The PDK used here is ASAP7 with modified .lib files: the timing, capacitance and power values were changed, while the .lef, .gds and wire RC files are unchanged. All results below are for the modified .lib, and differ from what the original PDK gives.

$ cat src/rtl/inst_fetch_ctrl_pkg.sv
// Shared types and constants for the instruction fetch controller.
// Stands in for the legacy defines: bus widths, ROM size, chip-enable levels, state encodings.
package inst_fetch_ctrl_pkg;

    localparam int unsigned INST_ADDR_W  = 32;
    localparam int unsigned INST_W       = 32;
    localparam int unsigned INST_MEM_NUM = 64;

    localparam logic             CHIP_ENABLE  = 1'b1;
    localparam logic             CHIP_DISABLE = 1'b0;
    localparam logic [INST_W-1:0] ZERO_WORD   = '0;

    typedef enum logic [1:0] {
        StIdle  = 2'b00,
        StFetch = 2'b01,
        StFault = 2'b10
    } if_state_e;

    // A PC is unusable when misaligned or outside the ROM.
    function automatic logic pc_is_bad(input logic [INST_ADDR_W-1:0] pc,
                                       input logic [INST_ADDR_W-1:0] rom_bytes);
        return (pc[1:0] != 2'b00) || (pc >= rom_bytes);
    endfunction

endpackage

$ cat src/rtl/inst_fetch_ctrl_fifo.sv
// Prefetch FIFO of {pc,inst} entries with push, pop and synchronous clear.
// Head entry is read straight from the storage registers, so the outputs are registered.
module inst_fetch_ctrl_fifo #(
    parameter int unsigned DEPTH = 2,
    parameter int unsigned W     = 64,
    localparam int unsigned AW    = $clog2(DEPTH),
    localparam int unsigned CNT_W = AW + 1
) (
    input  logic             clk,
    input  logic             rst,
    input  logic             push_i,
    input  logic             pop_i,
    input  logic             clear_i,
    input  logic [W-1:0]     wdata_i,
    output logic [W-1:0]     rdata_o,
    output logic             empty_o,
    output logic [CNT_W-1:0] count_o
);

    logic [W-1:0]     r_mem [DEPTH];
    logic [CNT_W-1:0] r_wptr;
    logic [CNT_W-1:0] r_rptr;
    logic             w_full;
    logic             w_do_push;
    logic             w_do_pop;

    assign count_o   = r_wptr - r_rptr;
    assign empty_o   = (r_wptr == r_rptr);
    assign w_full    = (count_o == CNT_W'(DEPTH));
    assign rdata_o   = r_mem[r_rptr[AW-1:0]];
    assign w_do_pop  = pop_i && !empty_o && !clear_i;
    // Push into a full FIFO is only legal when the head leaves on the same edge.
    assign w_do_push = push_i && !clear_i && (!w_full || w_do_pop);

    always_ff @(posedge clk or posedge rst) begin
        if (rst) begin
            r_wptr <= '0;
            r_rptr <= '0;
            for (int i = 0; i < DEPTH; i++) begin
                r_mem[i] <= '0;
            end
        end else if (clear_i) begin
            r_wptr <= '0;
            r_rptr <= '0;
        end else begin
            if (w_do_push) begin
                r_mem[r_wptr[AW-1:0]] <= wdata_i;
                r_wptr                <= r_wptr + 1'b1;
            end
            if (w_do_pop) begin
                r_rptr <= r_rptr + 1'b1;
            end
        end
    end

endmodule

$ cat src/rtl/inst_fetch_ctrl.sv
// IF-stage fetch sequencer: owns the PC, drives the combinational ROM, buffers words in a
// prefetch FIFO toward ID, and handles stall, flush redirect and PC faults.
module inst_fetch_ctrl
    import inst_fetch_ctrl_pkg::*;
#(
    parameter logic [INST_ADDR_W-1:0] RESET_PC   = 32'h0000_0000,
    parameter int unsigned            FIFO_DEPTH = 2,
    parameter int unsigned            ROM_BYTES  = INST_MEM_NUM * 4
) (
    input  logic                   clk,
    input  logic                   rst,
    output logic                   rom_en_o,
    output logic [INST_ADDR_W-1:0] rom_addr_o,
    input  logic [INST_W-1:0]      rom_inst_i,
    input  logic                   stall_i,
    input  logic                   flush_i,
    input  logic [INST_ADDR_W-1:0] flush_pc_i,
    output logic                   id_valid_o,
    input  logic                   id_ready_i,
    output logic [INST_ADDR_W-1:0] id_pc_o,
    output logic [INST_W-1:0]      id_inst_o,
    output logic                   fetch_fault_o
);

    localparam int unsigned CNT_W = $clog2(FIFO_DEPTH) + 1;
    localparam logic [INST_ADDR_W-1:0] ROM_LIMIT = INST_ADDR_W'(ROM_BYTES);

    if_state_e                      r_state;
    if_state_e                      w_state_nxt;
    logic [INST_ADDR_W-1:0]         r_pc;
    logic [INST_ADDR_W-1:0]         w_pc_nxt;

    logic                           w_empty;
    logic [CNT_W-1:0]               w_count;
    logic [INST_ADDR_W+INST_W-1:0]  w_head;
    logic                           w_pop_req;
    logic                           w_can_push;
    logic                           w_fetch_ok;
    logic                           w_pc_bad;
    logic                           w_fetch;

    assign id_valid_o = !w_empty;
    assign w_pop_req  = id_valid_o && id_ready_i;
    assign w_can_push = (w_count < CNT_W'(FIFO_DEPTH)) || w_pop_req;
    assign w_fetch_ok = (r_state == StFetch) && w_can_push && !stall_i && !flush_i;
    assign w_pc_bad   = pc_is_bad(r_pc, ROM_LIMIT);
    assign w_fetch    = w_fetch_ok && !w_pc_bad;

    assign rom_en_o      = w_fetch ? CHIP_ENABLE : CHIP_DISABLE;
    // Address holds the PC outside fetch cycles; only the idle cycle after reset shows zero.
    assign rom_addr_o    = (r_state == StIdle) ? '0 : r_pc;
    assign fetch_fault_o = (r_state == StFault);
    assign id_pc_o       = w_head[INST_ADDR_W+INST_W-1:INST_W];
    assign id_inst_o     = w_head[INST_W-1:0];

    always_comb begin
        w_state_nxt = r_state;
        w_pc_nxt    = r_pc;
        unique case (r_state)
            StIdle: begin
                w_state_nxt = StFetch;
            end
            StFetch, StFault: begin
                if (flush_i) begin
                    w_pc_nxt    = flush_pc_i;
                    w_state_nxt = pc_is_bad(flush_pc_i, ROM_LIMIT) ? StFault : StFetch;
                end else if (r_state == StFetch && w_fetch_ok) begin
                    if (w_pc_bad) begin
                        w_state_nxt = StFault;
                    end else begin
                        w_pc_nxt = r_pc + 32'd4;
                    end
                end
            end
            default: begin
                w_state_nxt = StIdle;
            end
        endcase
    end

    always_ff @(posedge clk or posedge rst) begin
        if (rst) begin
            r_state <= StIdle;
            r_pc    <= RESET_PC;
        end else begin
            r_state <= w_state_nxt;
            r_pc    <= w_pc_nxt;
        end
    end

    inst_fetch_ctrl_fifo #(
        .DEPTH (FIFO_DEPTH),
        .W     (INST_ADDR_W + INST_W)
    ) u_fetch_fifo (
        .clk     (clk),
        .rst     (rst),
        .push_i  (w_fetch),
        .pop_i   (w_pop_req),
        .clear_i (flush_i),
        .wdata_i ({r_pc, rom_inst_i}),
        .rdata_o (w_head),
        .empty_o (w_empty),
        .count_o (w_count)
    );

endmodule

$ cat config.mk
export PLATFORM = asap7
export DESIGN_NAME = inst_fetch_ctrl
export DESIGN_NICKNAME = d
export VERILOG_FILES = /design/src/rtl/inst_fetch_ctrl_pkg.sv /design/src/rtl/inst_fetch_ctrl_fifo.sv /design/src/rtl/inst_fetch_ctrl.sv
export SDC_FILE = /design/constraint.sdc
export NUM_CORES = 1
export LEC_CHECK = 0
export ABC_AREA = 1
export BUFFER_PORTS_ARGS = -buffer_cell BUFx3_ASAP7_75t_R
export CORE_ASPECT_RATIO = 0.6
export CORE_MARGIN = 1
export CORE_UTILIZATION = 45
export CORNER = TC
export CTS_CLUSTER_SIZE = 16
export DETAILED_ROUTE_END_ITERATION = 8
export PLACE_DENSITY_LB_ADDON = 0.08
export SLEW_MARGIN = 20
export SYNTH_ARGS = -nofsm -noshare
export SYNTH_HDL_FRONTEND = slang
export SYNTH_SLANG_ARGS = --single-unit
export TC_NLDM_LIB_FILES = /design/modified/asap7sc7p5t_AO_RVT_TT_nldm_211120.lib /design/modified/asap7sc7p5t_INVBUF_RVT_TT_nldm_220122.lib /design/modified/asap7sc7p5t_OA_RVT_TT_nldm_211120.lib /design/modified/asap7sc7p5t_SIMPLE_RVT_TT_nldm_211120.lib /design/modified/asap7sc7p5t_SEQ_RVT_TT_nldm_220123.lib
export TNS_END_PERCENT = 30
$ cat constraint.sdc
# times in ps, capacitances in fF
create_clock -name clk -period 550 [get_ports clk]
set_clock_uncertainty 20 [all_clocks]
set_input_delay 55 -clock clk [delete_from_list [all_inputs] [get_ports clk]]
set_output_delay 55 -clock clk [all_outputs]
set_load 1 [all_outputs]
$ cat asap7_excerpts/config.mk
# Some lines of asap7/config.mk
# The design's config.mk overrides what is set with ?=.
export DONT_USE_CELLS          = *x1p*_ASAP7* *xp*_ASAP7*
export DONT_USE_CELLS          += SDF* ICG*
export IO_PLACER_H             ?= M4
export IO_PLACER_V             ?= M5
export MIN_ROUTING_LAYER       ?= M2
export MIN_CLK_ROUTING_LAYER   ?= M4
export MAX_ROUTING_LAYER       ?= M7
$ cat asap7_excerpts/tech.lef
# Some lines of asap7/lef/asap7_tech_1x_201209.lef
LAYER M2
  TYPE ROUTING ;
  DIRECTION HORIZONTAL ;
  WIDTH 0.018 ;
  PITCH 0.045 0.036 ;
END M2
LAYER M3
  TYPE ROUTING ;
  DIRECTION VERTICAL ;
  PITCH 0.036 ;
  WIDTH 0.018 ;
END M3
LAYER M4
  TYPE ROUTING ;
  DIRECTION HORIZONTAL ;
  PITCH 0.048 ;
  WIDTH 0.024 ;
END M4
LAYER M5
  TYPE ROUTING ;
  DIRECTION VERTICAL ;
  PITCH 0.048 ;
  WIDTH 0.024 ;
END M5
LAYER M6
  TYPE ROUTING ;
  DIRECTION HORIZONTAL ;
  PITCH 0.064 ;
  WIDTH 0.032 ;
END M6
LAYER M7
  TYPE ROUTING ;
  DIRECTION VERTICAL ;
  PITCH 0.064 ;
  WIDTH 0.032 ;
  TYPE ROUTING ;
  DIRECTION VERTICAL ;
END M7
# Some lines of asap7/lef/asap7sc7p5t_28_R_1x_220121a.lef
SITE asap7sc7p5t
  CLASS CORE ;
  SIZE 0.054 BY 0.270 ;
END asap7sc7p5t
$ cat asap7_excerpts/setRC.tcl
# Some lines of asap7/setRC.tcl
# Resistance in kohm and capacitance in fF, per um of wire. Final timing uses extracted values instead.
set_layer_rc -layer M2 -resistance 4.62311E-02 -capacitance 1.84542E-01
set_layer_rc -layer M3 -resistance 3.63251E-02 -capacitance 1.53955E-01
set_layer_rc -layer M4 -resistance 2.03083E-02 -capacitance 1.89434E-01
set_layer_rc -layer M5 -resistance 1.93005E-02 -capacitance 1.71593E-01
set_layer_rc -layer M6 -resistance 1.18619E-02 -capacitance 1.76146E-01
set_layer_rc -layer M7 -resistance 1.25311E-02 -capacitance 1.47030E-01
set_wire_rc -signal -resistance 3.23151E-02 -capacitance 1.73323E-01
set_wire_rc -clock -resistance 5.13971E-02 -capacitance 1.44549E-01
$ cat asap7_excerpts/modified/cells.lib
/* modified .lib: these are not the original PDK's values */
/* An excerpt, not the whole library; the values are the modified ones that the flow read. It holds,
   for a selection of cell families, the type with the most instances after synthesis of the first
   run. Some cells of the worst setup path after layout of the first run are included. Delay tables
   are given for some arcs of that path, cut to the rows and columns near its slews and loads. The
   other tables are samples, cut to their first index points. Units and nominal conditions, the same
   in each file, are given once. Other cells, attributes and tables are omitted. */
/* /design/modified/asap7sc7p5t_AO_RVT_TT_nldm_211120.lib (modified) */
library (asap7sc7p5t_AO_RVT_TT_nldm_211120) {
  delay_model : table_lookup;
  capacitive_load_unit (1,ff);
  leakage_power_unit : "1pW";
  time_unit : "1ps";
  voltage_unit : "1V";
  nom_voltage : 0.7;
  lu_table_template (delay_template_7x7_x1) {
    variable_1 : input_net_transition;
    variable_2 : total_output_net_capacitance;
  }
  cell (AOI21x1_ASAP7_75t_R) {
    area : 0.11664;
    leakage_power () {
      value : 125.689;
    }
    pin (Y) {
      direction : output;
      function : "(!A1 * !B) + (!A2 * !B)";
      timing () {
        related_pin : "A1";
        timing_sense : negative_unate;
        timing_type : combinational;
        cell_rise (delay_template_7x7_x1) {
          index_1 ("5, 10, 20");
          index_2 ("0.36, 0.72");
          values ( \
            "8.88191, 10.5429", \
            "10.2376, 11.8829", \
            "12.2605, 14.2411" \
          );
        }
      }
    }
    pin (A1) {
      direction : input;
      capacitance : 1.04577;
    }
    pin (A2) {
      direction : input;
      capacitance : 0.905492;
    }
    pin (B) {
      direction : input;
      capacitance : 1.06631;
    }
  }
}
/* /design/modified/asap7sc7p5t_INVBUF_RVT_TT_nldm_220122.lib (modified) */
library (asap7sc7p5t_INVBUF_RVT_TT_nldm_211120) {
  lu_table_template (delay_template_7x7_x1) {
    variable_1 : input_net_transition;
    variable_2 : total_output_net_capacitance;
  }
  power_lut_template (power_template_7x7_x1) {
    variable_1 : input_transition_time;
    variable_2 : total_output_net_capacitance;
  }
  cell (BUFx2_ASAP7_75t_R) {
    area : 0.0729;
    leakage_power () {
      value : 95.4982;
    }
    pin (Y) {
      direction : output;
      function : "A";
    }
    pin (A) {
      direction : input;
      capacitance : 0.352624;
    }
  }
  cell (BUFx6f_ASAP7_75t_R) {
    area : 0.1458;
    pin (Y) {
      direction : output;
      function : "A";
      timing () {
        related_pin : "A";
        timing_sense : positive_unate;
        timing_type : combinational;
        cell_fall (delay_template_7x7_x1) {
          index_1 ("40, 80, 160");
          index_2 ("2.88, 5.76");
          values ( \
            "45.8198, 49.7319", \
            "59.7719, 64.0303", \
            "78.6558, 83.4224" \
          );
        }
      }
    }
    pin (A) {
      direction : input;
      capacitance : 0.793894;
    }
  }
  cell (INVx1_ASAP7_75t_R) {
    area : 0.04374;
    leakage_power () {
      value : 54.2283;
    }
    pin (Y) {
      direction : output;
      function : "!A";
      timing () {
        related_pin : "A";
        timing_sense : negative_unate;
        timing_type : combinational;
        cell_rise (delay_template_7x7_x1) {
          index_1 ("5, 10, 20");
          index_2 ("0.72, 1.44");
          values ( \
            "7.32158, 10.4317", \
            "9.22132, 12.3129", \
            "12.2888, 16.1847" \
          );
        }
      }
      internal_power () {
        related_pin : "A";
        rise_power (power_template_7x7_x1) {
          index_1 ("5, 10");
          index_2 ("0.72, 1.44");
          values ( \
            "0.102124, 0.104796", \
            "0.0976391, 0.10016" \
          );
        }
      }
    }
    pin (A) {
      direction : input;
      capacitance : 0.526939;
    }
  }
}
/* /design/modified/asap7sc7p5t_OA_RVT_TT_nldm_211120.lib (modified) */
library (asap7sc7p5t_OA_RVT_TT_nldm_211120) {
  lu_table_template (delay_template_7x7_x1) {
    variable_1 : input_net_transition;
    variable_2 : total_output_net_capacitance;
  }
  cell (OA21x2_ASAP7_75t_R) {
    area : 0.10206;
    leakage_power () {
      value : 183.157;
    }
    pin (Y) {
      direction : output;
      function : "(A1 * B) + (A2 * B)";
      timing () {
        related_pin : "A1";
        timing_sense : positive_unate;
        timing_type : combinational;
        cell_rise (delay_template_7x7_x1) {
          index_1 ("5, 10");
          index_2 ("1.44, 2.88");
          values ( \
            "36.8111, 43.2472", \
            "39.4653, 45.8971" \
          );
        }
      }
    }
    pin (A1) {
      direction : input;
      capacitance : 0.504762;
    }
    pin (A2) {
      direction : input;
      capacitance : 0.532251;
    }
    pin (B) {
      direction : input;
      capacitance : 0.521115;
    }
  }
}
/* /design/modified/asap7sc7p5t_SIMPLE_RVT_TT_nldm_211120.lib (modified) */
library (asap7sc7p5t_SIMPLE_RVT_TT_nldm_211120) {
  lu_table_template (delay_template_7x7_x1) {
    variable_1 : input_net_transition;
    variable_2 : total_output_net_capacitance;
  }
  power_lut_template (power_template_7x7_x1) {
    variable_1 : input_transition_time;
    variable_2 : total_output_net_capacitance;
  }
  cell (AND2x2_ASAP7_75t_R) {
    area : 0.08748;
    leakage_power () {
      value : 140.799;
    }
    pin (Y) {
      direction : output;
      function : "(A * B)";
      timing () {
        related_pin : "A";
        timing_sense : positive_unate;
        timing_type : combinational;
        cell_rise (delay_template_7x7_x1) {
          index_1 ("5, 10, 20");
          index_2 ("1.44, 2.88");
          values ( \
            "26.8816, 31.8385", \
            "28.5572, 33.4992", \
            "31.7508, 36.6844" \
          );
        }
      }
    }
    pin (A) {
      direction : input;
      capacitance : 0.45916;
    }
    pin (B) {
      direction : input;
      capacitance : 0.500006;
    }
  }
  cell (NAND2x1_ASAP7_75t_R) {
    area : 0.08748;
    leakage_power () {
      value : 102.184;
    }
    pin (Y) {
      direction : output;
      function : "(!A) + (!B)";
      timing () {
        related_pin : "A";
        timing_sense : negative_unate;
        timing_type : combinational;
        cell_rise (delay_template_7x7_x1) {
          index_1 ("40, 80");
          index_2 ("0.72, 1.44, 2.88, 5.76");
          values ( \
            "24.9579, 29.6248, 37.6099, 51.1543", \
            "34.1537, 40.7716, 51.424, 68.2659" \
          );
        }
      }
      internal_power () {
        related_pin : "B";
        rise_power (power_template_7x7_x1) {
          index_1 ("5, 10, 20");
          index_2 ("0.72, 1.44");
          values ( \
            "0.100825, 0.104836", \
            "0.0968588, 0.100001", \
            "0.0929349, 0.0953259" \
          );
        }
      }
    }
    pin (A) {
      direction : input;
      capacitance : 0.70303;
    }
    pin (B) {
      direction : input;
      capacitance : 0.703135;
    }
  }
  cell (NAND3x1_ASAP7_75t_R) {
    area : 0.16038;
    pin (Y) {
      direction : output;
      function : "(!A) + (!B) + (!C)";
      timing () {
        related_pin : "A";
        timing_sense : negative_unate;
        timing_type : combinational;
        cell_rise (delay_template_7x7_x1) {
          index_1 ("20, 40");
          index_2 ("1.44, 2.88");
          values ( \
            "21.1088, 27.9907", \
            "28.1627, 36.592" \
          );
        }
      }
    }
    pin (A) {
      direction : input;
      capacitance : 0.918442;
    }
    pin (B) {
      direction : input;
      capacitance : 0.894834;
    }
    pin (C) {
      direction : input;
      capacitance : 0.85768;
    }
  }
  cell (NAND3x2_ASAP7_75t_R) {
    area : 0.2916;
    pin (Y) {
      direction : output;
      function : "(!A) + (!B) + (!C)";
      timing () {
        related_pin : "C";
        timing_sense : negative_unate;
        timing_type : combinational;
        cell_rise (delay_template_7x7_x1) {
          index_1 ("20, 40, 80, 160");
          index_2 ("1.44, 2.88, 5.76");
          values ( \
            "23.2672, 26.7659, 33.8881", \
            "31.3127, 35.5596, 42.7196", \
            "43.4366, 48.8005, 58.4137", \
            "60.6604, 67.7975, 81.2337" \
          );
        }
      }
    }
    pin (A) {
      direction : input;
      capacitance : 1.87713;
    }
    pin (B) {
      direction : input;
      capacitance : 1.8349;
    }
    pin (C) {
      direction : input;
      capacitance : 1.69312;
    }
  }
  cell (NOR2x1_ASAP7_75t_R) {
    area : 0.08748;
    leakage_power () {
      value : 52.5202;
    }
    pin (Y) {
      direction : output;
      function : "(!A * !B)";
    }
    pin (A) {
      direction : input;
      capacitance : 0.761034;
    }
    pin (B) {
      direction : input;
      capacitance : 0.773057;
    }
  }
  cell (NOR2x2_ASAP7_75t_R) {
    area : 0.1458;
    pin (Y) {
      direction : output;
      function : "(!A * !B)";
      timing () {
        related_pin : "A";
        timing_sense : negative_unate;
        timing_type : combinational;
        cell_fall (delay_template_7x7_x1) {
          index_1 ("10, 20, 40, 80, 160");
          index_2 ("1.44, 2.88, 5.76");
          values ( \
            "19.2238, 23.7469, 32.6125", \
            "24.9992, 30.2238, 39.1283", \
            "33.2175, 40.315, 51.5086", \
            "44.6826, 53.8441, 69.4339", \
            "60.5088, 73.099, 94.0923" \
          );
        }
      }
    }
    pin (A) {
      direction : input;
      capacitance : 1.4674;
    }
    pin (B) {
      direction : input;
      capacitance : 1.55863;
    }
  }
  cell (OR2x2_ASAP7_75t_R) {
    area : 0.08748;
    leakage_power () {
      value : 115.643;
    }
    pin (Y) {
      direction : output;
      function : "(A) + (B)";
      timing () {
        related_pin : "A";
        timing_sense : positive_unate;
        timing_type : combinational;
        cell_rise (delay_template_7x7_x1) {
          index_1 ("5, 10, 20");
          index_2 ("1.44, 2.88");
          values ( \
            "31.9601, 37.7878", \
            "35.0075, 40.8627", \
            "40.8242, 46.6038" \
          );
        }
      }
    }
    pin (A) {
      direction : input;
      capacitance : 0.364836;
    }
    pin (B) {
      direction : input;
      capacitance : 0.37495;
    }
  }
  cell (TIEHIx1_ASAP7_75t_R) {
    area : 0.04374;
    leakage_power () {
      value : 0.543636;
    }
    pin (H) {
      direction : output;
      function : "1";
    }
  }
  cell (XOR2x2_ASAP7_75t_R) {
    area : 0.16038;
    leakage_power () {
      value : 224.937;
    }
    pin (Y) {
      direction : output;
      function : "(A * !B) + (!A * B)";
      timing () {
        related_pin : "A";
        timing_sense : positive_unate;
        timing_type : combinational;
        when : "!B";
        cell_rise (delay_template_7x7_x1) {
          index_1 ("5, 10");
          index_2 ("1.44, 2.88, 5.76");
          values ( \
            "23.9652, 28.0296, 34.9953", \
            "25.2202, 29.2818, 36.2474" \
          );
        }
      }
    }
    pin (A) {
      direction : input;
      capacitance : 0.773503;
    }
    pin (B) {
      direction : input;
      capacitance : 0.816506;
    }
  }
}
/* /design/modified/asap7sc7p5t_SEQ_RVT_TT_nldm_220123.lib (modified) */
library (asap7sc7p5t_SEQ_RVT_TT_nldm_220123) {
  lu_table_template (delay_template_7x7) {
    variable_1 : input_net_transition;
    variable_2 : total_output_net_capacitance;
  }
  power_lut_template (passive_power_template_7x1) {
    variable_1 : input_transition_time;
  }
  cell (DFFASRHQNx1_ASAP7_75t_R) {
    area : 0.37908;
    leakage_power () {
      value : 314.525;
    }
    pin (QN) {
      direction : output;
      function : "IQN";
      timing () {
        related_pin : "CLK";
        timing_sense : non_unate;
        timing_type : rising_edge;
        cell_fall (delay_template_7x7) {
          index_1 ("20, 40");
          index_2 ("1.44, 2.88, 5.76");
          values ( \
            "90.4002, 103.398, 122.605", \
            "98.5011, 111.503, 130.715" \
          );
        }
      }
    }
    pin (CLK) {
      direction : input;
      capacitance : 0.45827;
      internal_power () {
        when : "(!D * !RESETN * !SETN * !QN)";
        rise_power (passive_power_template_7x1) {
          index_1 ("5, 10");
          values ( \
            "0.19225, 0.190158" \
          );
        }
      }
    }
    pin (D) {
      direction : input;
      capacitance : 0.556062;
    }
    pin (RESETN) {
      direction : input;
      capacitance : 0.732392;
    }
    pin (SETN) {
      direction : input;
      capacitance : 1.06866;
    }
    ff (IQN,IQNN) {
      clear : "!SETN";
      clocked_on : "CLK";
      next_state : "!D";
      preset : "!RESETN";
    }
  }
}
(results with the modified .lib)
# == After elaboration in Yosys (flattened, before gate mapping) ==
# Index checks and enable logic that the tools add are counted.
# classes
n_mux,20
add_sub_neg,4
n_bitwise,3
n_reduce_logical,30
n_lt_le_gt_ge,6
eq_ne,7
# ops
op,n
2-to-1 mux 64 bit,4
bitwise mux 128 bit,1
2-to-1 mux 32 bit,4
demux 64 bit (select 1 bit),1
>= comparator 32 x 9 -> 1 bit (second input constant),2
adder 32 x 3 -> 32 bit (second input constant),1
2-to-1 mux 2 bit,8
logical AND 1 bit,11
nonzero test 2 bit,5
!= test 3 bit (second input constant),2
logical NOT 1 bit,5
adder 2 x 1 -> 2 bit (second input constant),2
== test 2 bit (second input constant),2
>= comparator 2 bit (second input constant),2
logical OR 1 bit,4
inverter 1 -> 2 bit,2
case mux 2 bit (2 select lines),1
AND reduction 2 bit,2
AND reduction 3 bit,1
== test 2 x 1 -> 1 bit (second input constant),1
== test 2 bit,1
logical NOT 2 bit,1
< comparator 2 x 1 -> 1 bit (second input constant),1
< comparator 2 bit (second input constant),1
other kinds (5),5
# word_totals
register_bits,166

# == Longest topological paths before layout ==
# Gate-level depths: netlist of the first run.
# depth
word_depth,12
ltp_mapped,13
depth_no_buf,13

# == By module ==
# A second synthesis of the first run with hierarchy kept.
# hier_totals
hier_cells,1465
hier_area_um2,192.777
# modules_own_cells
module,seq_area_each_um2,instances,cells_each,area_per_inst_um2
inst_fetch_ctrl_fifo,50.039,1,951,136.221
inst_fetch_ctrl,12.889,1,514,56.556

# == Least setup slack after synthesis of the first run ==
# OpenSTA, ideal clock, no wires.
# synth_path
path_kind,register to register
start,register r_pc[8]
end,register u_fetch_fifo.r_mem[26] in the netlist's numbering
required_time_ps,491.4
setup_slack_ps,71.5
arrival_ps,420.0
setup_time_ps,38.6
n_path_buf,2
period_less_slack_ps,478.5
path_stages_with_launch,12
cell_sequence,DFFASRHQNx1 BUFx4f NAND2x1 NOR2x1 NAND3x1 NOR2x1 NAND3x2 NOR2x2 NAND2x2 BUFx3 NAND2x1 NAND2x1
# synth_via
elab_chain_cells,7
# synth_rtl
element,line_no,rtl
start: declaration,inst_fetch_ctrl.sv:30,logic [INST_ADDR_W-1:0] r_pc;
start signal: assignment,inst_fetch_ctrl.sv:87,r_pc <= w_pc_nxt;
>= comparator 32 x 9 -> 1 bit,inst_fetch_ctrl_pkg.sv:22,return (pc[1:0] != 2'b00) || (pc >= rom_bytes);
logical OR 1 bit,inst_fetch_ctrl_pkg.sv:22,
logical NOT 1 bit,inst_fetch_ctrl.sv:47,assign w_fetch = w_fetch_ok && !w_pc_bad;
logical AND 1 bit,inst_fetch_ctrl.sv:47,
logical AND 1 bit (2 in a row),inst_fetch_ctrl_fifo.sv:33,assign w_do_push = push_i && !clear_i && (!w_full || w_do_pop);
AND reduction 2 bit (no source line),n/a,
end signal: indexed assignment,inst_fetch_ctrl_fifo.sv:47,r_mem[r_wptr[AW-1:0]] <= wdata_i;
end: declaration,inst_fetch_ctrl_fifo.sv:20,logic [W-1:0] r_mem [DEPTH];
# No other way between the ends.
# A chain may end at the register's enable or synchronous reset.

# == Final worst setup path of the first run ==
# layout_path
start,register r_pc[11]
end,output rom_en_o
# layout_via
elab_chain_cells,5
# layout_rtl
element,line_no,rtl
>= comparator 32 x 9 -> 1 bit,inst_fetch_ctrl_pkg.sv:22,
logical OR 1 bit,inst_fetch_ctrl_pkg.sv:22,
logical NOT 1 bit,inst_fetch_ctrl.sv:47,
logical AND 1 bit,inst_fetch_ctrl.sv:47,
2-to-1 mux 1 bit,inst_fetch_ctrl.sv:49,assign rom_en_o = w_fetch ? CHIP_ENABLE : CHIP_DISABLE;
end: declaration,inst_fetch_ctrl.sv:12,"output logic rom_en_o,"
# No other way between the ends.

# == Cells and area after synthesis of the first run, for the excerpt's cell types ==
# synth_cells_by_type
lib_cell,n,area_um2
NAND2x1,261,22.832
INVx1,172,7.523
DFFASRHQNx1,166,62.927
OA21x2,70,7.144
NAND3x1,64,10.264
NOR2x1,60,5.249
AND2x2,52,4.549
BUFx2,45,3.280
AOI21x1,36,4.199
XOR2x2,11,1.764
OR2x2,6,0.525
BUFx6f,2,0.292
NAND3x2,1,0.292
NOR2x2,1,0.146
TIEHIx1,1,0.044
other types (16),137,16.300
all cells,1085,147.331

# == Cell delays on the worst setup path of the routed design of the first run ==
# Loads are pin plus wire capacitance. Wire resistance can move a delay away from a plain table lookup.
# layout_launch
path_kind,register to output
launch_clock_arrival_ps,123.1
# layout_arcs
lib_cell,pins,edges,wire_delay_in_ps,in_slew_ps,fanout,load_cap_fF,cell_delay_ps,t_out_ps
DFFASRHQNx1,CLK->QN,rise->fall,0.0,22.5,2,1.60,92.8,215.9
NAND2x1,A->Y,fall->rise,0.1,41.4,1,1.65,31.1,247.1
NOR2x2,A->Y,rise->fall,0.2,32.6,1,2.17,33.3,280.6
NAND3x1,A->Y,fall->rise,0.6,33.1,1,1.52,26.1,307.3
NOR2x2,A->Y,rise->fall,0.1,43.3,2,2.85,41.1,348.5
NAND3x2,C->Y,fall->rise,0.5,41.4,2,2.44,34.7,383.7
NOR2x2,A->Y,rise->fall,0.2,34.4,3,4.44,42.8,426.7
BUFx6f,A->Y,fall->fall,1.3,47.7,1,1.14,46.1,474.1
# layout_capture
arrival_ps,474.2
required_time_ps,475.0
setup_slack_ps,0.8

(results with the modified .lib)
==> reports/summary.json, run 1 <==
{
  "insertion_delay": {"value": 123, "unit": "ps"},
  "rsz0062_at_grt": {"value": "yes"},
  "drt-wirelength-per-cell": {"value": 1.89, "unit": "µm"},
  "dp_hpwl": {"value": 2260, "unit": "µm"},
  "drtIter0Drc": {"value": 209},
  "num_antenna_cells": {"value": 0},
  "worstPathCellList": {"value": "NAND2x1 -> NOR2x2 -> NAND3x1 -> NOR2x2 -> NAND3x2 -> NOR2x2 -> BUFx6f"},
  "clock_tree.htree_level_count": {"value": 4},
  "gp_routability_congestion": {"value": 0.595},
  "final_nets": {"value": 1625},
  "power.leakage": {"value": 132, "unit": "nW"},
  "ir_drop": {"value": 2.18, "unit": "mV"},
  "hp-class": {"value": "input port to register"},
  "wire_length_of_the_first_global_routing_pass": {"value": 4970, "unit": "µm"},
  "vias_per_cell": {"value": 6.39},
  "globalRouteOverflowTotal": {"value": 0},
  "worst_hold_path.num_cells": {"value": 4},
  "syn_area_per_cell": {"value": 0.136, "unit": "µm²"},
  "timing.critical_path.from_type": {"value": "register"},
  "async_sr_flop_fraction": {"value": 1.00},
  "final_max_slew_viol_count": {"value": 0},
  "timing.critical_path.slowest_stage_cell": {"value": "DFFASRHQNx1_ASAP7_75t_R"},
  "netlist_instances": {"value": 1085},
  "final_min_period_over_clock_period": {"value": 0.999},
  "totalPowerFinal": {"value": 0.769, "unit": "mW"},
  "wl_m3": {"value": 1410, "unit": "µm"},
  "mostFrequentLayoutCells": {"value": "NAND2x1_ASAP7_75t_R (260), BUFx3_ASAP7_75t_R (166), DFFASRHQNx1_ASAP7_75t_R (166), TIEHIx1_ASAP7_75t_R (166), INVx1_ASAP7_75t_R (165)"},
  "io_pins": {"value": 168},
  "max-clock-path-buffers": {"value": 2},
  "cts.root.buffer_cell": {"value": "BUFx8_ASAP7_75t_R"},
  "critPathCaptureType": {"value": "output pin"},
  "ys_warn_count": {"value": 1},
  "fp.dieArea": {"value": 406, "unit": "µm²"},
  "tightest_slew": {"value": 224, "unit": "ps"},
  "antenna_violating_nets_post_route": {"value": 0},
  "clock_pin_slew_reported_for_the_worst_setup_and_hold_paths_after_clock_tree_synthesis": {"value": 23, "unit": "ps"},
  "synth_seq_cells": {"value": 166},
  "die_w": {"value": 25.4, "unit": "µm"},
  "area_delta_synth_final": {"value": 29.5, "unit": "%"},
  "first_global_vias": {"value": 9718},
  "numCtsBuffers": {"value": 17},
  "cap_viol_max_count": {"value": 0},
  "vias": {"value": 10677},
  "coreArea": {"value": 321, "unit": "µm²"},
  "cp_data_required_time": {"value": 475, "unit": "ps"},
  "maximum_clock_rate": {"value": 1.82, "unit": "GHz"},
  "total_length_of_routed_m4_wires": {"value": 258, "unit": "µm"},
  "ys_types": {"value": 31},
  "crit_path_max_fanout": {"value": 3},
  "min_cycle_time_layout": {"value": 549, "unit": "ps"},
  "clock-sinks": {"value": 166},
  "std_cell_rows": {"value": 51},
  "layout-drive-gt1-share": {"value": 0.349},
  "effective_utilization_at_floorplan": {"value": 0.459},
  "port_buffers": {"value": 167},
  "post-route-worst-setup-slack": {"value": 0.802, "unit": "ps"},
  "power_dens_cells": {"value": 4030, "unit": "nW/µm²"},
  "sequential_fraction_of_the_synthesis_area": {"value": 0.427},
  "synth_area": {"value": 147, "unit": "µm²"},
  "dieHeight": {"value": 16.0, "unit": "µm"},
  "largest_net_degree_at_the_start_of_global_routing": {"value": 77},
  "crit_top_cell": {"value": "NOR2x2_ASAP7_75t_R"},
  "final_core_utilization": {"value": 0.594},
  "status": {"value": "finished clean"},
  "drc": {"value": 0},
  "yosys_most_used_dff": {"value": "DFFASRHQNx1_ASAP7_75t_R"},
  "worst_reg2reg_path_depth": {"value": 10},
  "path_depth": {"value": 7},
  "track_usage": {"value": 0.0958},
  "path_buf_inv": {"value": 1},
  "detailed_route_wl": {"value": 3160, "unit": "µm"},
  "setup_violations": {"value": 0},
  "criticalPathCategory": {"value": "register to output pin"},
  "mostFrequentLayoutCell": {"value": "NAND2x1_ASAP7_75t_R"},
  "top_layer": {"value": "M5"},
  "timing.critical_path.max_delay_family": {"value": "simple AND/OR/NAND/NOR gates"},
  "relSlewSlack": {"value": 0.301},
  "first_pass_iters": {"value": 4},
  "tritoncts": {"value": "built"},
  "m2Wirelength": {"value": 1350, "unit": "µm"},
  "worst-endpoint-arrival": {"value": 474, "unit": "ps"},
  "hold_violations": {"value": 0},
  "timing.critical_path.slowest_cell_delay": {"value": 93, "unit": "ps"},
  "post-place-ws": {"value": 23.0, "unit": "ps"}
}
==> area by class of cell <==
cell class / instances / area (µm²)
Clock buffer: 20 / 5.66
Clock inverter: 11 / 0.889
Fill cell: 1768 / 130
Inverter: 172 / 7.65
Multi-Input combinational cell: 680 / 71.5
Sequential cell: 166 / 62.9
Tap cell: 102 / 2.97
Tie cell: 166 / 7.26
Timing Repair Buffer: 353 / 31.9
==> worst min-delay path, cell delays in order <==
cell,delay [ps]
BUFx3_ASAP7_75t_R,27
BUFx2_ASAP7_75t_R,35
NOR2x1_ASAP7_75t_R,18
BUFx2_ASAP7_75t_R,32
==> cells by family (layout without fill, tap and decap cells) <==
group | Yosys count | after routing | share of synthesized area
other cells | 1 | 166 | 0.000297
simple gates | 484 | 484 | 0.329
flops | 166 | 166 | 0.427
buf+inv | 238 | 556 | 0.0884
compound gates | 184 | 184 | 0.142
xor+xnor | 12 | 12 | 0.0131
==> flip-flops by register name, summed over array words and instances (netlist names) <==
name                 cells
u_fetch_fifo.r_mem     128
r_state                  2
u_fetch_fifo.r_wptr      2
u_fetch_fifo.r_rptr      2
r_pc                    32
==> through the flow <==
| step | hold WS [ps] | cells | TNS (ps) | cell area (µm²) |
|---|---|---|---|---|
| floorplan | 40.2 | 1250 | 0 | 155 |
| global placement | 64.1 | 1489 | 0 | 172 |
| detailed placement | 66.2 | 1489 | 0 | 172 |
| CTS | 0.319 | 1664 | -18.6 | 190 |
| global route | 1.38 | 1670 | -16.9 | 191 |
| finish | 3.91 | 1670 | 0 | 191 |
==> metal layers <==
layer | up-vias | global-route usage
M3 | 497 | 0.171
M4 | 142 | 0.0261
M7 | - | 0
M6 | 0 | 0
M5 | 0 | 0.0326
M2 | 5936 | 0.244
M1 | 4102 | -
==> worst paths after layout <==
path | start | endpoint | slack [ps]
setup reg to reg | r_pc[11]$_DFFE_PP0P_ | u_fetch_fifo.r_mem[19]$_DFFE_PP0P_ | 18
setup / recovery | r_pc[11]$_DFFE_PP0P_ | rom_en_o | 0.8
hold reg to reg | u_fetch_fifo.r_mem[86]$_DFFE_PP0P_ | u_fetch_fifo.r_mem[86]$_DFFE_PP0P_ | 65
hold / removal | flush_i | u_fetch_fifo.r_rptr[1]$_DFFE_PP0P_ | 4
min in group asynchronous | rst | u_fetch_fifo.r_mem[107]$_DFFE_PP0P_ | 27
max in group asynchronous | rst | u_fetch_fifo.r_mem[21]$_DFFE_PP0P_ | 321
==> power by group <==
group          switching (mW)  leakage, nW  internal (mW)
sequential             0.0279         28.0          0.201
combinational           0.151         97.0          0.122
clock                   0.138         7.28          0.129
==> synth_stat cells, types with 9 or more instances <==
master	instances	area, µm²
AND2x2_ASAP7_75t_R	52	4.55
AND2x4_ASAP7_75t_R	10	1.46
AND3x1_ASAP7_75t_R	9	0.787
AO21x1_ASAP7_75t_R	11	0.962
AOI211x1_ASAP7_75t_R	9	1.57
AOI21x1_ASAP7_75t_R	36	4.20
BUFx2_ASAP7_75t_R	45	3.28
BUFx3_ASAP7_75t_R	10	0.875
DFFASRHQNx1_ASAP7_75t_R	166	62.9
INVx1_ASAP7_75t_R	172	7.52
NAND2x1_ASAP7_75t_R	261	22.8
NAND3x1_ASAP7_75t_R	64	10.3
NOR2x1_ASAP7_75t_R	60	5.25
OA21x2_ASAP7_75t_R	70	7.14
OAI21x1_ASAP7_75t_R	52	6.07
XOR2x2_ASAP7_75t_R	11	1.76
==> timing repair <==
action	CTS	global route
pin swaps	3	9
hold endpoints to repair	161	0
setup buffers	7	7
cloned	0	0
endpoints found under the setup margin	15	57
gates resized for setup	4	8
hold buffers	137	0
(Power assumes the default switching activity.)
==> run 2: changes to the inputs <==
--- a/config.mk
+++ b/config.mk
@@ -11,10 +11,10 @@
 export CORE_MARGIN = 1
 export CORE_UTILIZATION = 45
 export CORNER = TC
+export CTS_BUF_LIST = BUFx8_ASAP7_75t_R
 export CTS_CLUSTER_SIZE = 16
 export DETAILED_ROUTE_END_ITERATION = 8
 export PLACE_DENSITY_LB_ADDON = 0.08
-export SLEW_MARGIN = 20
 export SYNTH_ARGS = -nofsm -noshare
 export SYNTH_HDL_FRONTEND = slang
 export SYNTH_SLANG_ARGS = --single-unit
==> constraint.sdc (replaced) <==
# times in ps, capacitances in fF
create_clock -name clk -period 550 [get_ports clk]
set_clock_uncertainty 20 [all_clocks]
set_input_delay 55 -clock clk [delete_from_list [all_inputs] [get_ports clk]]
set_output_delay 55 -clock clk [all_outputs]
set_load 0.5 [all_outputs]
(results with the modified .lib)
==> reports/summary.json, run 2 (same netlist as run 1, synthesis figures left out) <==
{
  "coreArea": {"value": 321, "unit": "µm²"},
  "vias": {"value": 10488},
  "first_global_vias": {"value": 9873},
  "std_cell_rows": {"value": 51},
  "criticalPathCategory": {"value": "register to output pin"},
  "numCtsBuffers": {"value": 17},
  "crit_path_max_fanout": {"value": 3},
  "total_switching_power": {"value": 0.301, "unit": "mW"},
  "relSlewSlack": {"value": 0.275},
  "wire_length_of_the_first_global_routing_pass": {"value": 4970, "unit": "µm"},
  "fin_hold_ws": {"value": 2.47, "unit": "ps"},
  "effective_utilization_at_floorplan": {"value": 0.459},
  "nFillCells": {"value": 1817},
  "power_dens_cells": {"value": 3700, "unit": "nW/µm²"},
  "io_pins": {"value": 168},
  "p_seq_frac": {"value": 0.331},
  "dieHeight": {"value": 16.0, "unit": "µm"},
  "final_min_period_over_clock_period": {"value": 1.02},
  "path_buf_inv": {"value": 3},
  "cp_data_required_time": {"value": 475, "unit": "ps"},
  "clock-sinks": {"value": 166},
  "track_usage": {"value": 0.0950},
  "worstPathCellList": {"value": "INVx1 -> NOR3x1 -> NAND2x1 -> NOR2x2 -> NAND3x2 -> NOR2x2 -> BUFx16f -> BUFx3"},
  "mostFrequentLayoutCell": {"value": "NAND2x1_ASAP7_75t_R"},
  "timing.critical_path.max_delay_family": {"value": "simple AND/OR/NAND/NOR gates"},
  "largest_register_ffs": {"value": 128},
  "gp_routability_congestion": {"value": 0.586},
  "fp.dieArea": {"value": 406, "unit": "µm²"},
  "insertion_delay": {"value": 109, "unit": "ps"},
  "ir_drop": {"value": 1.39, "unit": "mV"},
  "die_w": {"value": 25.4, "unit": "µm"},
  "area_delta_synth_final": {"value": 26.6, "unit": "%"},
  "port_buffers": {"value": 167},
  "dp_hpwl": {"value": 2190, "unit": "µm"},
  "min_cycle_time_layout": {"value": 563, "unit": "ps"},
  "status": {"value": "complete, but fails checks"},
  "drt-wirelength-per-cell": {"value": 1.89, "unit": "µm"},
  "clock_pin_slew_reported_for_the_worst_setup_and_hold_paths_after_clock_tree_synthesis": {"value": 31, "unit": "ps"},
  "global_route.usage.m2": {"value": 0.239},
  "timing.critical_path.from_type": {"value": "register"},
  "cts.root.buffer_cell": {"value": "BUFx8_ASAP7_75t_R"},
  "worst-endpoint-arrival": {"value": 488, "unit": "ps"},
  "drtIter0Drc": {"value": 174},
  "cap_viol_max_count": {"value": 0},
  "clock_tree.htree_level_count": {"value": 4},
  "crit_top_cell": {"value": "NOR2x2_ASAP7_75t_R"},
  "maximum_clock_rate": {"value": 1.78, "unit": "GHz"},
  "regArea": {"value": 62.9, "unit": "µm²"},
  "first_pass_iters": {"value": 4},
  "stdcell_count": {"value": 1645},
  "critPathCaptureType": {"value": "output pin"},
  "power.leakage": {"value": 128, "unit": "nW"},
  "m4_usage": {"value": 0.0269},
  "mostFrequentLayoutCells": {"value": "NAND2x1_ASAP7_75t_R (260), INVx1_ASAP7_75t_R (171), BUFx3_ASAP7_75t_R (167)"},
  "largest_net_degree_at_the_start_of_global_routing": {"value": 74},
  "final_nets": {"value": 1599},
  "placed_cells": {"value": 1487},
  "layout-drive-gt1-share": {"value": 0.334},
  "drc": {"value": 0},
  "globalRouteOverflowTotal": {"value": 0},
  "violations": {"value": "negative setup slack"},
  "biggest_regs": {"value": "u_fetch_fifo.r_mem: 128 flops, r_pc: 32 flops"},
  "detailed_route_wl": {"value": 3100, "unit": "µm"},
  "max-clock-path-buffers": {"value": 2},
  "registers.top_by_ff_count": {"value": "u_fetch_fifo.r_mem"},
  "tightest_slew": {"value": 232, "unit": "ps"},
  "setup_tns": {"value": -12.8, "unit": "ps"},
  "final_max_slew_viol_count": {"value": 0},
  "hp-class": {"value": "input port to asynchronous set/reset pin"},
  "clock_power_share": {"value": 0.292},
  "num_antenna_cells": {"value": 0},
  "timing.critical_path.slowest_cell_delay": {"value": 95, "unit": "ps"},
  "multi_input_area": {"value": 71.5, "unit": "µm²"},
  "rsz0062_at_grt": {"value": "yes"},
  "p_sw_frac": {"value": 0.436},
  "final_core_utilization": {"value": 0.580},
  "gr-max-usage-layer": {"value": "M2"},
  "m3_layer_usage_reported_by_global_route": {"value": 0.172},
  "comb_power_share": {"value": 0.377},
  "totalPowerFinal": {"value": 0.690, "unit": "mW"},
  "setup_violations": {"value": 1},
  "hold_violations": {"value": 0},
  "timing.critical_path.slowest_stage_cell": {"value": "DFFASRHQNx1_ASAP7_75t_R"},
  "internal-power": {"value": 0.389, "unit": "mW"},
  "post-route-worst-setup-slack": {"value": -12.8, "unit": "ps"},
  "tritoncts": {"value": "built"},
  "vias_per_cell": {"value": 6.38},
  "antenna_violating_nets_post_route": {"value": 0}
}
run 2: changes by cell type in the layout (fill, tap and decap cells not counted), sizes merged:
cell     change
BUF         -29
CKINVDC      +1
INV          +3
run 2: area by class of cell:
| type | count | share of cell area |
|---|---|---|
| Tie cell | 166 | 0.0389 |
| Clock inverter | 15 | 0.00790 |
| Clock buffer | 17 | 0.0160 |
| Tap cell | 102 | 0.0160 |
| Inverter | 172 | 0.0408 |
| Timing Repair Buffer | 327 | 0.160 |
| Multi-Input combinational cell | 680 | 0.383 |
| Sequential cell | 166 | 0.338 |
run 2: power by group through the flow:
stage	sequential [mW]	combinational (mW)	clock [mW]
finish	0.228	0.260	0.202
global route	0.231	0.278	0.219
CTS	0.229	0.261	0.206
detailed placement	0.235	0.249	0
global placement	0.234	0.248	0
floorplan	0.230	0.168	0
run 2: worst paths after layout:
kind | end | cells after the start | from | slack (ps)
min in group clk | r_pc[29]$_DFFE_PP0P_ | 6 | flush_pc_i[29] | 6
worst min register to register | u_fetch_fifo.r_mem[78]$_DFFE_PP0P_ | 1 | u_fetch_fifo.r_mem[78]$_DFFE_PP0P_ | 65
worst max register to register | u_fetch_fifo.r_mem[87]$_DFFE_PP0P_ | 10 | r_pc[19]$_DFFE_PP0P_ | 23
max in group asynchronous | r_pc[8]$_DFFE_PP0P_ | 5 | rst | 300
worst max-delay path | rom_en_o | 8 | r_pc[19]$_DFFE_PP0P_ | -13
worst min-delay path | u_fetch_fifo.r_mem[48]$_DFFE_PP0P_ | 4 | rst | 2
run 2: metrics by stage:
step	setup slack [ps]	area, µm²
floorplan	14.8	155
global placement	12.6	172
detailed placement	8.64	172
CTS	-16.5	186
global route	-41.5	186
finish	-12.8	186
run 2: worst register-to-register path: stages (launching register included):
cell,delay [ps]
DFFASRHQNx1_ASAP7_75t_R,95
INVx1_ASAP7_75t_R,28
NOR3x1_ASAP7_75t_R,41
NAND2x1_ASAP7_75t_R,30
NOR2x2_ASAP7_75t_R,36
NAND3x2_ASAP7_75t_R,28
BUFx6f_ASAP7_75t_R,49
AOI21x1_ASAP7_75t_R,25
BUFx10_ASAP7_75t_R,83
NAND2x1_ASAP7_75t_R,55
OAI21x1_ASAP7_75t_R,27
run 2: layer usage:
layer | share of wire | up-vias | wire (µm)
M3 | 0.45 | 489 | 1410
M6 | 0 | 0 | 0
M7 | 0 | - | 0
M1 | - | 4051 | -
M2 | 0.43 | 5799 | 1330
M5 | 0.045 | 0 | 138
M4 | 0.073 | 149 | 227
run 2: timing repair:
action | CTS | global route
hold buffers | 114 | 2
gates resized for setup | 7 | 2
cloned | 2 | 0
pin swaps | 3 | 0
setup endpoints to repair | 25 | 29
setup buffers | 6 | 2
hold endpoints to repair | 169 | 2
